This design was run with modified .lib files in place of the original ASAP7 PDK's. Gate delays, capacitances and power were changed (see the excerpt below), so these are not the results of the original ASAP7. The PDK's .lef, .gds and wire RC files are unchanged.

[config.mk]
export PLATFORM = asap7
export DESIGN_NAME = result_bcd_converter
export DESIGN_NICKNAME = d
export VERILOG_FILES = /design/src/rtl/calc_pkg.sv /design/src/rtl/bcd_add3_digit.sv /design/src/rtl/result_bcd_converter.sv
export SDC_FILE = /design/constraint.sdc
export NUM_CORES = 1
export LEC_CHECK = 0
export BC_NLDM_LIB_FILES = /design/modified/asap7sc7p5t_AO_RVT_FF_nldm_211120.lib /design/modified/asap7sc7p5t_INVBUF_RVT_FF_nldm_220122.lib /design/modified/asap7sc7p5t_OA_RVT_FF_nldm_211120.lib /design/modified/asap7sc7p5t_SIMPLE_RVT_FF_nldm_211120.lib /design/modified/asap7sc7p5t_SEQ_RVT_FF_nldm_220123.lib
export BUFFER_PORTS_ARGS = -buffer_cell BUFx2_ASAP7_75t_R
export CORE_MARGIN = 1
export CORE_UTILIZATION = 52
export CORNER = BC
export CTS_BUF_LIST = BUFx8_ASAP7_75t_R
export DETAILED_ROUTE_END_ITERATION = 8
export GPL_ROUTABILITY_DRIVEN = 0
export GPL_TIMING_DRIVEN = 0
export PLACE_DENSITY = 0.74
export SLEW_MARGIN = 20
export SYNTH_ARGS = -nofsm -noshare
export SYNTH_HDL_FRONTEND = slang
export SYNTH_HIERARCHICAL = 1
export SYNTH_MINIMUM_KEEP_SIZE = 0
export SYNTH_SLANG_ARGS = --single-unit
[constraint.sdc]
# times in ps, capacitances in fF
create_clock -name clk -period 750 [get_ports clk]
set_clock_uncertainty 15 [all_clocks]
set_input_delay 150 -clock clk [delete_from_list [all_inputs] [get_ports clk]]
set_output_delay 150 -clock clk [all_outputs]
set_load 2 [all_outputs]
[src/rtl/calc_pkg.sv]
// Shared calculator datapath constants and the BCD converter state encoding.
package calc_pkg;

  localparam int unsigned BCD_DIGIT_W = 4;
  localparam int unsigned CALC_WIDTH  = 8;
  localparam int unsigned CALC_DIGITS = 3;

  typedef enum logic {
    IDLE,
    SHIFT
  } state_e;

endpackage

[src/rtl/bcd_add3_digit.sv]
// Double-dabble digit correction: add 3 to a BCD digit that is 5 or more.
module bcd_add3_digit
  import calc_pkg::*;
(
  input  logic [BCD_DIGIT_W-1:0] digit_i,
  output logic [BCD_DIGIT_W-1:0] digit_o
);

  assign digit_o = (digit_i >= BCD_DIGIT_W'(5)) ? digit_i + BCD_DIGIT_W'(3) : digit_i;

endmodule

[src/rtl/result_bcd_converter.sv]
// Iterative binary-to-BCD converter (shift-and-add-3), one bit per cycle.
module result_bcd_converter
  import calc_pkg::*;
#(
  parameter int unsigned WIDTH  = CALC_WIDTH,
  parameter int unsigned DIGITS = CALC_DIGITS
) (
  input  logic                      clk,
  input  logic                      reset,
  input  logic                      start,
  input  logic [WIDTH-1:0]          bin,
  output logic                      busy,
  output logic                      done,
  output logic [BCD_DIGIT_W*DIGITS-1:0] bcd
);

  localparam int unsigned BCD_W = BCD_DIGIT_W * DIGITS;
  localparam int unsigned CNT_W = $clog2(WIDTH + 1);

  state_e             state_q, state_d;
  logic [WIDTH-1:0]   shift_q, shift_d;
  logic [BCD_W-1:0]   scratch_q, scratch_d;
  logic [BCD_W-1:0]   corr_c;
  logic [CNT_W-1:0]   cnt_q, cnt_d;
  logic [BCD_W-1:0]   bcd_q, bcd_d;
  logic               done_q, done_d;
  logic               busy_q, busy_d;

  // Per-digit correction applied before every shift.
  for (genvar g = 0; g < DIGITS; g++) begin : g_add3
    bcd_add3_digit u_add3 (
      .digit_i (scratch_q[g*BCD_DIGIT_W +: BCD_DIGIT_W]),
      .digit_o (corr_c[g*BCD_DIGIT_W +: BCD_DIGIT_W])
    );
  end

  always_ff @(posedge clk) begin
    if (reset) begin
      state_q   <= IDLE;
      shift_q   <= '0;
      scratch_q <= '0;
      cnt_q     <= '0;
      bcd_q     <= '0;
      done_q    <= 1'b0;
      busy_q    <= 1'b0;
    end else begin
      state_q   <= state_d;
      shift_q   <= shift_d;
      scratch_q <= scratch_d;
      cnt_q     <= cnt_d;
      bcd_q     <= bcd_d;
      done_q    <= done_d;
      busy_q    <= busy_d;
    end
  end

  always_comb begin
    state_d   = state_q;
    shift_d   = shift_q;
    scratch_d = scratch_q;
    cnt_d     = cnt_q;
    bcd_d     = bcd_q;
    done_d    = 1'b0;
    busy_d    = busy_q;
    case (state_q)
      IDLE: begin
        busy_d = 1'b0;
        if (start) begin
          shift_d   = bin;
          scratch_d = '0;
          cnt_d     = CNT_W'(WIDTH);
          state_d   = SHIFT;
          busy_d    = 1'b1;
        end
      end
      SHIFT: begin
        scratch_d = {corr_c[BCD_W-2:0], shift_q[WIDTH-1]};
        shift_d   = {shift_q[WIDTH-2:0], 1'b0};
        cnt_d     = cnt_q - CNT_W'(1);
        // Last bit shifted in: publish the whole result at once.
        if (cnt_q == CNT_W'(1)) begin
          bcd_d   = scratch_d;
          done_d  = 1'b1;
          state_d = IDLE;
          busy_d  = 1'b0;
        end
      end
      default: begin
        state_d = IDLE;
        busy_d  = 1'b0;
      end
    endcase
  end

  assign busy = busy_q;
  assign done = done_q;
  assign bcd  = bcd_q;

endmodule
[asap7_excerpts/config.mk]
# Some lines of asap7/config.mk
# The design's config.mk overrides what is set with ?=.
export DONT_USE_CELLS          = *x1p*_ASAP7* *xp*_ASAP7*
export DONT_USE_CELLS          += SDF* ICG*
export MIN_ROUTING_LAYER       ?= M2
export MIN_CLK_ROUTING_LAYER   ?= M4
export MAX_ROUTING_LAYER       ?= M7
[asap7_excerpts/tech.lef]
# Some lines of asap7/lef/asap7_tech_1x_201209.lef
LAYER M2
  TYPE ROUTING ;
  DIRECTION HORIZONTAL ;
  WIDTH 0.018 ;
  PITCH 0.045 0.036 ;
END M2
LAYER M3
  TYPE ROUTING ;
  DIRECTION VERTICAL ;
  PITCH 0.036 ;
  WIDTH 0.018 ;
END M3
LAYER M4
  TYPE ROUTING ;
  DIRECTION HORIZONTAL ;
  PITCH 0.048 ;
  WIDTH 0.024 ;
END M4
LAYER M5
  TYPE ROUTING ;
  DIRECTION VERTICAL ;
  PITCH 0.048 ;
  WIDTH 0.024 ;
END M5
LAYER M6
  TYPE ROUTING ;
  DIRECTION HORIZONTAL ;
  PITCH 0.064 ;
  WIDTH 0.032 ;
END M6
LAYER M7
  TYPE ROUTING ;
  DIRECTION VERTICAL ;
  PITCH 0.064 ;
  WIDTH 0.032 ;
  TYPE ROUTING ;
  DIRECTION VERTICAL ;
END M7
# Some lines of asap7/lef/asap7sc7p5t_28_R_1x_220121a.lef
SITE asap7sc7p5t
  CLASS CORE ;
  SIZE 0.054 BY 0.270 ;
END asap7sc7p5t
[asap7_excerpts/setRC.tcl]
# Some lines of asap7/setRC.tcl
# Resistance in kohm and capacitance in fF, per um of wire. Final timing uses extracted values instead.
set_layer_rc -layer M2 -resistance 4.62311E-02 -capacitance 1.84542E-01
set_layer_rc -layer M3 -resistance 3.63251E-02 -capacitance 1.53955E-01
set_layer_rc -layer M4 -resistance 2.03083E-02 -capacitance 1.89434E-01
set_layer_rc -layer M5 -resistance 1.93005E-02 -capacitance 1.71593E-01
set_layer_rc -layer M6 -resistance 1.18619E-02 -capacitance 1.76146E-01
set_layer_rc -layer M7 -resistance 1.25311E-02 -capacitance 1.47030E-01
set_wire_rc -signal -resistance 3.23151E-02 -capacitance 1.73323E-01
set_wire_rc -clock -resistance 5.13971E-02 -capacitance 1.44549E-01
[asap7_excerpts/modified/cells.lib]
/* modified .lib: these are not the original PDK's values */
/* An excerpt, not the whole library; the values are the modified ones that the flow read. It holds,
   for a selection of cell families, the type with the most total area after synthesis of run 1.
   Some cells of the worst setup path after layout of run 1 are included. Some of that path's arcs
   have their delay table, with only the index points near the path's slews and loads. Further
   tables are examples, with their first few index points only. Units and nominal conditions, the
   same in each file, are given once. Everything else is left out. */
/* /design/modified/asap7sc7p5t_AO_RVT_FF_nldm_211120.lib (modified) */
library (asap7sc7p5t_AO_RVT_FF_nldm_211120) {
  delay_model : table_lookup;
  capacitive_load_unit (1,ff);
  leakage_power_unit : "1pW";
  time_unit : "1ps";
  voltage_unit : "1V";
  nom_voltage : 0.77;
  lu_table_template (delay_template_7x7_x1) {
    variable_1 : input_net_transition;
    variable_2 : total_output_net_capacitance;
  }
  cell (AO22x2_ASAP7_75t_R) {
    area : 0.1458;
    leakage_power () {
      value : 71.5088;
    }
    pin (Y) {
      direction : output;
      function : "(A1 * A2) + (B1 * B2)";
      timing () {
        related_pin : "A1";
        timing_sense : positive_unate;
        timing_type : combinational;
        cell_rise (delay_template_7x7_x1) {
          index_1 ("5, 10, 20");
          index_2 ("1.44, 2.88");
          values ( \
            "16.7587, 19.4568", \
            "17.7448, 20.4265", \
            "19.6474, 22.3418" \
          );
        }
      }
    }
    pin (A1) {
      direction : input;
      capacitance : 0.629974;
      rise_capacitance : 0.629974;
      fall_capacitance : 0.629582;
    }
    pin (A2) {
      direction : input;
      capacitance : 0.684687;
      rise_capacitance : 0.676507;
      fall_capacitance : 0.684687;
    }
    pin (B1) {
      direction : input;
      capacitance : 0.670319;
      rise_capacitance : 0.670319;
      fall_capacitance : 0.662021;
    }
    pin (B2) {
      direction : input;
      capacitance : 0.713643;
      rise_capacitance : 0.713643;
      fall_capacitance : 0.713603;
    }
  }
}
/* /design/modified/asap7sc7p5t_INVBUF_RVT_FF_nldm_220122.lib (modified) */
library (asap7sc7p5t_INVBUF_RVT_FF_nldm_211120) {
  lu_table_template (delay_template_7x7_x1) {
    variable_1 : input_net_transition;
    variable_2 : total_output_net_capacitance;
  }
  cell (BUFx2_ASAP7_75t_R) {
    area : 0.0729;
    pin (Y) {
      direction : output;
      function : "A";
      timing () {
        related_pin : "A";
        timing_sense : positive_unate;
        timing_type : combinational;
        cell_rise (delay_template_7x7_x1) {
          index_1 ("20, 40");
          index_2 ("1.44, 2.88");
          values ( \
            "28.7409, 32.5923", \
            "34.9737, 38.9491" \
          );
        }
      }
    }
    pin (A) {
      direction : input;
      capacitance : 0.646287;
      rise_capacitance : 0.646287;
      fall_capacitance : 0.645911;
    }
  }
  cell (BUFx6f_ASAP7_75t_R) {
    area : 0.1458;
    leakage_power () {
      value : 182.651;
    }
    pin (Y) {
      direction : output;
      function : "A";
    }
    pin (A) {
      direction : input;
      capacitance : 1.49314;
      rise_capacitance : 1.49314;
      fall_capacitance : 1.48917;
    }
  }
  cell (INVx1_ASAP7_75t_R) {
    area : 0.04374;
    leakage_power () {
      value : 19.8959;
    }
    pin (Y) {
      direction : output;
      function : "!A";
      timing () {
        related_pin : "A";
        timing_sense : negative_unate;
        timing_type : combinational;
        cell_rise (delay_template_7x7_x1) {
          index_1 ("40, 80");
          index_2 ("0.72, 1.44");
          values ( \
            "22.0069, 29.2338", \
            "29.579, 39.5014" \
          );
        }
      }
    }
    pin (A) {
      direction : input;
      capacitance : 0.670042;
      rise_capacitance : 0.670004;
      fall_capacitance : 0.670042;
    }
  }
}
/* /design/modified/asap7sc7p5t_OA_RVT_FF_nldm_211120.lib (modified) */
library (asap7sc7p5t_OA_RVT_FF_nldm_211120) {
  lu_table_template (delay_template_7x7_x1) {
    variable_1 : input_net_transition;
    variable_2 : total_output_net_capacitance;
  }
  power_lut_template (power_template_7x7_x1) {
    variable_1 : input_transition_time;
    variable_2 : total_output_net_capacitance;
  }
  cell (OA211x2_ASAP7_75t_R) {
    area : 0.11664;
    leakage_power () {
      value : 81.3038;
    }
    pin (Y) {
      direction : output;
      function : "(A1 * B * C) + (A2 * B * C)";
      timing () {
        related_pin : "A1";
        timing_sense : positive_unate;
        timing_type : combinational;
        cell_rise (delay_template_7x7_x1) {
          index_1 ("5, 10");
          index_2 ("1.44, 2.88");
          values ( \
            "26.7154, 30.696", \
            "28.6746, 32.5231" \
          );
        }
      }
      internal_power () {
        related_pin : "C";
        when : "(!A1 * A2 * B)";
        rise_power (power_template_7x7_x1) {
          index_1 ("5, 10, 20");
          index_2 ("1.44, 2.88");
          values ( \
            "0.253965, 0.260604", \
            "0.251609, 0.258024", \
            "0.248686, 0.254105" \
          );
        }
      }
    }
    pin (A1) {
      direction : input;
      capacitance : 0.546578;
      rise_capacitance : 0.542005;
      fall_capacitance : 0.546578;
    }
    pin (A2) {
      direction : input;
      capacitance : 0.576123;
      rise_capacitance : 0.575768;
      fall_capacitance : 0.576123;
    }
    pin (B) {
      direction : input;
      capacitance : 0.441387;
      rise_capacitance : 0.441387;
      fall_capacitance : 0.434594;
    }
    pin (C) {
      direction : input;
      capacitance : 0.451734;
      rise_capacitance : 0.451734;
      fall_capacitance : 0.443533;
    }
  }
}
/* /design/modified/asap7sc7p5t_SIMPLE_RVT_FF_nldm_211120.lib (modified) */
library (asap7sc7p5t_SIMPLE_RVT_FF_nldm_250407) {
  lu_table_template (delay_template_7x7) {
    variable_1 : input_net_transition;
    variable_2 : total_output_net_capacitance;
  }
  power_lut_template (power_template_7x7) {
    variable_1 : input_transition_time;
    variable_2 : total_output_net_capacitance;
  }
  cell (AND3x1_ASAP7_75t_R) {
    area : 0.08748;
    cell_leakage_power : 51.5858;
    leakage_power () {
      value : 51.5858;
    }
    pin (Y) {
      direction : output;
      function : "(A * B * C)";
      timing () {
        related_pin : "A";
        timing_sense : positive_unate;
        timing_type : combinational;
        cell_rise (delay_template_7x7) {
          index_1 ("5, 10");
          index_2 ("0.72, 1.44, 2.88");
          values ( \
            "17.3172, 20.1316, 24.9375", \
            "18.6977, 21.4965, 26.295" \
          );
        }
      }
      internal_power () {
        related_pin : "C";
        rise_power (power_template_7x7) {
          index_1 ("5, 10");
          index_2 ("0.72, 1.44");
          values ( \
            "0.365746, 0.375679", \
            "0.354961, 0.364787" \
          );
        }
      }
    }
    pin (A) {
      direction : input;
      capacitance : 0.816653;
      rise_capacitance : 0.815527;
      fall_capacitance : 0.816653;
    }
    pin (B) {
      direction : input;
      capacitance : 0.765559;
      rise_capacitance : 0.765559;
      fall_capacitance : 0.751595;
    }
    pin (C) {
      direction : input;
      capacitance : 0.806771;
      rise_capacitance : 0.806771;
      fall_capacitance : 0.791848;
    }
  }
  cell (NAND2x1_ASAP7_75t_R) {
    area : 0.08748;
    cell_leakage_power : 78.8646;
    leakage_power () {
      value : 78.8646;
    }
    pin (Y) {
      direction : output;
      function : "(!A) + (!B)";
      timing () {
        related_pin : "A";
        timing_sense : negative_unate;
        timing_type : combinational;
        cell_rise (delay_template_7x7) {
          index_1 ("5, 10, 20");
          index_2 ("0.72, 1.44");
          values ( \
            "7.91004, 9.95234", \
            "9.58186, 11.6364", \
            "12.5402, 14.9847" \
          );
        }
      }
    }
    pin (A) {
      direction : input;
      capacitance : 1.12214;
      rise_capacitance : 1.12214;
      fall_capacitance : 1.08712;
    }
    pin (B) {
      direction : input;
      capacitance : 1.12377;
      rise_capacitance : 1.1221;
      fall_capacitance : 1.12377;
    }
  }
  cell (NOR2x1_ASAP7_75t_R) {
    area : 0.08748;
    cell_leakage_power : 37.157;
    leakage_power () {
      value : 37.157;
    }
    pin (Y) {
      direction : output;
      function : "(!A * !B)";
      timing () {
        related_pin : "A";
        timing_sense : negative_unate;
        timing_type : combinational;
        cell_rise (delay_template_7x7) {
          index_1 ("5, 10, 20");
          index_2 ("0.72, 1.44, 2.88");
          values ( \
            "12.5619, 16.0593, 22.8999", \
            "14.8183, 18.4274, 25.3021", \
            "17.7253, 22.0283, 29.6672" \
          );
        }
      }
    }
    pin (A) {
      direction : input;
      capacitance : 1.32912;
      rise_capacitance : 1.28436;
      fall_capacitance : 1.32912;
    }
    pin (B) {
      direction : input;
      capacitance : 1.34711;
      rise_capacitance : 1.34711;
      fall_capacitance : 1.34472;
    }
  }
  cell (OR4x1_ASAP7_75t_R) {
    area : 0.10206;
    cell_leakage_power : 43.7057;
    leakage_power () {
      value : 43.7057;
    }
    pin (Y) {
      direction : output;
      function : "(A) + (B) + (C) + (D)";
      timing () {
        related_pin : "A";
        timing_sense : positive_unate;
        timing_type : combinational;
        cell_rise (delay_template_7x7) {
          index_1 ("5, 10, 20");
          index_2 ("0.72, 1.44, 2.88");
          values ( \
            "12.8884, 15.5496, 20.5403", \
            "14.73, 17.3943, 22.3996", \
            "17.2685, 19.9859, 25.0339" \
          );
        }
      }
    }
    pin (A) {
      direction : input;
      capacitance : 0.827732;
      rise_capacitance : 0.827732;
      fall_capacitance : 0.825779;
    }
    pin (B) {
      direction : input;
      capacitance : 0.773193;
      rise_capacitance : 0.758701;
      fall_capacitance : 0.773193;
    }
    pin (C) {
      direction : input;
      capacitance : 0.771541;
      rise_capacitance : 0.755579;
      fall_capacitance : 0.771541;
    }
    pin (D) {
      direction : input;
      capacitance : 0.794358;
      rise_capacitance : 0.777004;
      fall_capacitance : 0.794358;
    }
  }
  cell (XOR2x1_ASAP7_75t_R) {
    area : 0.17496;
    cell_leakage_power : 122.433;
    leakage_power () {
      value : 122.433;
    }
    pin (Y) {
      direction : output;
      function : "(A * !B) + (!A * B)";
      timing () {
        related_pin : "A";
        timing_sense : non_unate;
        timing_type : combinational;
        cell_rise (delay_template_7x7) {
          index_1 ("5, 10, 20");
          index_2 ("0.72, 1.44, 2.88");
          values ( \
            "14.558, 18.0913, 24.9287", \
            "16.5858, 20.1352, 27.025", \
            "19.7204, 23.8229, 31.1826" \
          );
        }
      }
    }
    pin (A) {
      direction : input;
      capacitance : 2.10856;
      rise_capacitance : 2.10856;
      fall_capacitance : 2.09275;
    }
    pin (B) {
      direction : input;
      capacitance : 2.10418;
      rise_capacitance : 2.10418;
      fall_capacitance : 2.02804;
    }
  }
}
/* /design/modified/asap7sc7p5t_SEQ_RVT_FF_nldm_220123.lib (modified) */
library (asap7sc7p5t_SEQ_RVT_FF_nldm_220123) {
  lu_table_template (delay_template_7x7) {
    variable_1 : input_net_transition;
    variable_2 : total_output_net_capacitance;
  }
  power_lut_template (passive_power_template_7x1) {
    variable_1 : input_transition_time;
  }
  cell (DFFHQNx1_ASAP7_75t_R) {
    area : 0.2916;
    leakage_power () {
      value : 126.586;
    }
    pin (QN) {
      direction : output;
      function : "IQN";
      timing () {
        related_pin : "CLK";
        timing_sense : non_unate;
        timing_type : rising_edge;
        cell_fall (delay_template_7x7) {
          index_1 ("10, 20, 40");
          index_2 ("0.72, 1.44, 2.88");
          values ( \
            "59.0555, 65.3049, 75.4162", \
            "63.8067, 70.0579, 80.1586", \
            "70.6881, 76.92, 87.0184" \
          );
        }
      }
    }
    pin (CLK) {
      direction : input;
      capacitance : 0.51679;
      rise_capacitance : 0.512275;
      fall_capacitance : 0.51679;
      internal_power () {
        when : "(!D * !QN)";
        fall_power (passive_power_template_7x1) {
          index_1 ("5, 10");
          values ( \
            "0.956219, 0.9485" \
          );
        }
      }
    }
    pin (D) {
      direction : input;
      capacitance : 0.615136;
      rise_capacitance : 0.615136;
      fall_capacitance : 0.613063;
    }
    ff (IQN,IQNN) {
      clocked_on : "CLK";
      next_state : "!D";
    }
  }
}
Results with the modified .lib:
# Use of the excerpt's cells after synthesis of run 1

Instances and area:

| cell type        | count | area (um^2) |
|---|---|---|
| DFFHQNx1         | 39    | 11.372 |
| OA211x2          | 16    | 1.866 |
| AND3x1           | 17    | 1.487 |
| NOR2x1           | 17    | 1.487 |
| AO22x2           | 10    | 1.458 |
| INVx1            | 30    | 1.312 |
| NAND2x1          | 10    | 0.875 |
| BUFx6f           | 5     | 0.729 |
| XOR2x1           | 3     | 0.525 |
| BUFx2            | 5     | 0.364 |
| OR4x1            | 2     | 0.204 |
| other types (17) | 78    | 8.646 |
| total            | 232   | 30.326 |

# Cell delays on the worst setup path of the routed design of run 1

Loads are pin plus wire capacitance. Wire resistance can move a delay away from a plain table lookup.

Path type: register to output
Clock arrival at the launching flip-flop: 62.9 ps

Arcs:

| cell type | timing arc | edge in and out | input wire delay (ps) | slew at the input (ps) | load (fF) | cell delay (ps) |
|---|---|---|---|---|---|---|
| DFFHQNx1  | CLK->QN    | rise->fall      | 0.0                   | 19.6                   | 2.62      | 78.0 |
| INVx1     | A->Y       | fall->rise      | 0.3                   | 41.6                   | 0.71      | 22.2 |
| BUFx2     | A->Y       | rise->rise      | 0.0                   | 25.8                   | 2.13      | 32.4 |

Arrival time: 195.8 ps
Required time: 585.0 ps
Slack: 389.2 ps

Results with the modified .lib:
==> results of run 1 <==
## state kept, by name (all words and copies together), names as in the netlist
name / flops
bcd: 12
state_q: 1
scratch_q: 12
done: 1
busy: 1
shift_q: 8
cnt_q: 4
## layout by cell type, fill, tap and decap left out, drive strengths merged
| master | n |
|---|---|
| XOR2 | 2 |
| NAND2 | 10 |
| XNOR2 | 1 |
| AO22 | 12 |
| INV | 41 |
| OAI21 | 3 |
| AND5 | 1 |
| OA211 | 16 |
| AND3 | 17 |
| OA31 | 1 |
| AO31 | 1 |
| OR2 | 1 |
| AO21 | 7 |
| AND2 | 14 |
| DFFHQN | 39 |
| OA21 | 17 |
| OR4 | 2 |
| BUF | 43 |
| NOR2 | 22 |
| AOI211 | 7 |
| AOI21 | 4 |
## stage by stage
stage                     instances  cell area [sq um]  hold slack (ps)  power [W]
after floorplan                 230               30.0             47.4   0.000131
after global placement          307               33.3             48.2   0.000135
after detailed placement        307               33.3             48.8   0.000135
after CTS                       315               34.5             48.5   0.000213
after global routing            315               34.5             50.9   0.000217
final                           315               34.5             46.5   0.000212
## power by group
part	internal, W	total, W	switching, W
Sequential	0.000106	0.000109	0.00000256
Combinational	0.0000105	0.0000222	0.0000117
Clock	0.0000549	0.0000813	0.0000264
## final cells by class
| class | count | area (sq um) | share of cell area [%] |
|---|---|---|---|
| multi-input combinational | 138 | 15.3 | 44.4 |
| sequential | 39 | 11.4 | 32.9 |
| inverter | 40 | 1.92 | 5.57 |
| timing repair buffer | 23 | 1.68 | 4.86 |
| tap | 54 | 1.57 | 4.56 |
| buffer | 13 | 1.39 | 4.01 |
| clock buffer | 7 | 1.22 | 3.55 |
| clock inverter | 1 | 0.0437 | 0.127 |
## layer usage
metal  GRT usage [%]  part of all wire, %
M2              14.6                   43
M3              13.2                   46
M4              2.42                  6.5
M5              2.67                  4.5
M6                 0                    0
M7                 0                    0
## how the worst max path moves through the flow
stage | endpoint | slack, ps | start | cells past startpoint
final | bcd[4] | 389 | bcd[4] | 2
after global routing | bcd[0] | 379 | bcd[0] | 2
after CTS | bcd[0] | 388 | bcd[0] | 2
after detailed placement | bcd[10] | 404 | reset | 5
after global placement | bcd[9] | 404 | reset | 5
after floorplan | cnt_q[1] | 437 | start | 5
==> results.ini, run 1 <==
[detailed_routing]
drcViolationCount = 0
ant_nets = 0
vias_per_cell = 6.13
vias = 1930
wl_m2_um = 198
wl_m3_um = 214
wl_m4_um = 30
drtPass1Iterations = 4
postRouteWirelength_um = 464
drtIter0Drc = 39
wire_per_inst_um = 1.47

[clock_network]
cts.repair.resized = 0
cts.sinks = 39
cts_tree = done
holdBufCountCts = 0
cts_setup_buffers = 0
cts-root-buf = BUFx8
clk_pin_slew_ps = 20
clkLatencyLatePin_ps = 63
cts-htree-levels = 2
cts-buffers-inserted = 5
clk_path_buf_depth = 2

[floorplan]
io_pins = 25
floorplan.initialDensity_pct = 54.4
coreArea_sq_um = 55.1
dieHeight_um = 9.60
die_area_sq_um = 92.1
core.rowCount = 27
die-width_um = 9.60

[logic_synthesis]
avgSynthCellArea_sq_um = 0.130
syn-cell-area_sq_um = 30.0
synth_fp_nets = 241
syn_inst = 230
yosys_warnings = 35

[placement]
post-place-ws_ps = 404
post-dp-hpwl_um = 345
io_buffer_count = 23

[layout]
fill_cells = 301
area_delta_synth_final_pct = 15.1
antenna_cells = 0
nNetsFinal = 271
final_core_util_pct = 62.6
drive_above_1_share_pct = 46.0

[global_route]
grt_pass1_wl_um = 770
grt-ovfl-total = 0
track_usage_pct = 6.71
grt_pass1_vias = 1796
grt_start_max_net_pins = 12

[critical_path]
startpoint_type = flop
cp.required_ps = 585
worstReg2RegStart = scratch_q[0]
cp_cell_sequence = INVx1, BUFx2
crit_slowest_cell = DFFHQNx1
path_max_fanout = 2
end_kind = output port
path_buf_inv = 2
ff2ff_setup_slack_ps = 451
cp_top_family = flip-flops
arrival_ps = 196
timing.rr.end = scratch_q[4]
slowest_delay_ps = 78
reg2regPathDepth = 6
crit_type = reg2out

[timing]
hold_viol_final = 0
period_share_pct = 48.1
worstMarginPinSlew_ps = 100
rsz0062_at_grt = no
slew_viol_final = 0
setup_viol = 0
fin_tns_setup_ps = 0
slew_headroom_pct = 68.6
fmax_mhz = 2770
layout_setup_ws_ps = 389
period_needed_ps = 361

[min_path]
holdPathEnd = shift_q[5]
hp-class = reg2reg
whs_path_depth = 1
hold_start = shift_q[4]

[pwr]
leakage_nw = 16.9
power.density_nw_per_um2 = 6150
peakVddDrop_uv = 1910

[job]
drv_cap = 0

[outcome]
status = finished, final reports clean

No activity file was read; power rests on OpenSTA's default activity.
==> inputs of run 2 (changes only) <==
Settings changed: PLACE_DENSITY 0.74 to 0.76.
Clock period 750 ps to 320 ps, I/O delays scaled along.
Results with the modified .lib:
==> run 2 against run 1 <==
Sequential power grew 130%; final cell count stayed put; count of clock-buffer cells in the layout did not move; via count up 0.62%; register-to-register slack lost 430 ps; first-iteration DRC count is 36% lower; setup slack worse by 370 ps; die area did not move; critical path type is now reg2reg; critical endpoint is now scratch_q[4]; highest routed layer unchanged.
==> results.ini, run 2 (synthesis gave the netlist of run 1 again) <==
[outcome]
status = finished, final reports clean

[detailed_routing]
postRouteWirelength_um = 488  ; +5.2%
vias = 1942  ; +0.62%
ant_nets = 0  ; unchanged
drcViolationCount = 0  ; unchanged
wire_per_inst_um = 1.55  ; +5.2%
drtIter0Drc = 25  ; -36%
vias_per_cell = 6.17  ; +0.62%
drtPass1Iterations = 4  ; unchanged

[critical_path]
ff2ff_setup_slack_ps = 20  ; -431 ps
arrival_ps = 338  ; +142 ps
crit_type = reg2reg
path_max_fanout = 6  ; +4
end_kind = flop
cp.required_ps = 358  ; -227 ps
startpoint_type = flop
reg2regPathDepth = 6  ; unchanged

[global_route]
grt_pass1_vias = 1865  ; +3.8%
grt_start_max_net_pins = 12  ; unchanged
track_usage_pct = 6.98  ; +0.27 points
grt-ovfl-total = 0  ; unchanged
grt_pass1_wl_um = 798  ; +3.6%

[timing]
hold_viol_final = 0  ; unchanged
period_share_pct = 93.7
rsz0062_at_grt = no
fin_tns_setup_ps = 0  ; unchanged
slew_headroom_pct = 68.0  ; -0.60 points
setup_viol = 0  ; unchanged
slew_viol_final = 0  ; unchanged
worstMarginPinSlew_ps = 102  ; +1.91 ps
fmax_mhz = 3330
period_needed_ps = 300

[job]
drv_cap = 0  ; unchanged

[clock_network]
cts-htree-levels = 2  ; unchanged
holdBufCountCts = 0  ; unchanged
cts.repair.resized = 0  ; unchanged
cts_setup_buffers = 0  ; unchanged
clk_path_buf_depth = 2  ; unchanged
clkLatencyLatePin_ps = 64  ; about the same
clk_pin_slew_ps = 19  ; about the same
cts.sinks = 39  ; unchanged
cts_tree = done
cts-buffers-inserted = 5  ; unchanged
cts-root-buf = BUFx8

[placement]
dpl_cell_area_sq_um = 33.3  ; unchanged
dp.cells = 307  ; unchanged
io_buffer_count = 23  ; unchanged
post-dp-hpwl_um = 347  ; +0.58%

[layout]
stdcell_count = 315  ; unchanged
area_delta_synth_final_pct = 15.1  ; unchanged
antenna_cells = 0  ; unchanged
layout.cells.most_common = DFFHQNx1
fin_area_sq_um = 34.5  ; unchanged
fill_cells = 289  ; -4.0%
final_cell_mix = DFFHQNx1 (39), INVx1 (31), BUFx2 (28)
nNetsFinal = 271  ; unchanged
drive_above_1_share_pct = 46.0  ; unchanged
final_core_util_pct = 62.6  ; unchanged

[floorplan]
io_pins = 25  ; unchanged
core.rowCount = 27  ; unchanged
die-width_um = 9.60  ; unchanged
dieHeight_um = 9.60  ; unchanged
die_area_sq_um = 92.1  ; unchanged
floorplan.initialDensity_pct = 54.4  ; unchanged
coreArea_sq_um = 55.1  ; unchanged

[pwr]
leakage_nw = 16.9  ; unchanged
peakVddDrop_uv = 3760  ; +97%
power.total_w = 0.000500  ; +140%
power.density_nw_per_um2 = 14500  ; +140%

[min_path]
whs_path_depth = 3  ; +2
hp-class = in2reg

[run 2: cell counts in the layout (fill, tap and decap cells not counted)]
Identical to the previous run, type by type.
[run 2: cell type report]
class | count | area, sq um | area share [%]
inverters | 40 | 1.92 | 5.57
clock inverters | 1 | 0.0437 | 0.127
flip-flops and latches | 39 | 11.4 | 32.9
repair buffers | 23 | 1.68 | 4.86
clock buffers | 7 | 1.22 | 3.55
multi-input cells | 138 | 15.3 | 44.4
well taps | 54 | 1.57 | 4.56
plain buffers | 13 | 1.39 | 4.01
[run 2: worst max-delay path, cell delays in order (launching register included)]
cell and delay [ps]:
DFFHQNx1 63, INVx1 58, NOR2x2 40, NOR2x2 26
XOR2x1 40, AND2x2 24, OA21x2 21
[run 2: metal layers]
| metal | global-route usage [%] | wire length [um] | vias to the layer above |
|---|---|---|---|
| M1 | - | - | 822 |
| M2 | 14.8 | 198 | 1028 |
| M3 | 14.5 | 239 | 74 |
| M4 | 2.46 | 34 | 18 |
| M5 | 2.19 | 15 | 0 |
| M6 | 0 | 0 | 0 |
| M7 | 0 | 0 | - |
[run 2: power breakdown]
part / switching [W] / internal, W / leakage, nW / total, W
clock network: 0.0000641 / 0.000129 / 0.756 / 0.000193
logic: 0.0000276 / 0.0000245 / 10.8 / 0.0000521
registers: 0.00000607 / 0.000249 / 5.36 / 0.000255
[run 2: path summary, 6_finish.rpt]
kind,start,end
setup / recovery,scratch_q[0],scratch_q[4]
setup reg to reg,scratch_q[0],scratch_q[4]
hold / removal,start,busy
hold reg to reg,shift_q[5],shift_q[6]
[run 2: stage by stage]
stage	hold WS (ps)	setup WS, ps
after floorplan	47.4	25.8
after global routing	7.75	12.4
after global placement	48.3	15.9
after CTS	7.20	20.4
after detailed placement	49.1	15.0
final	7.33	20.0
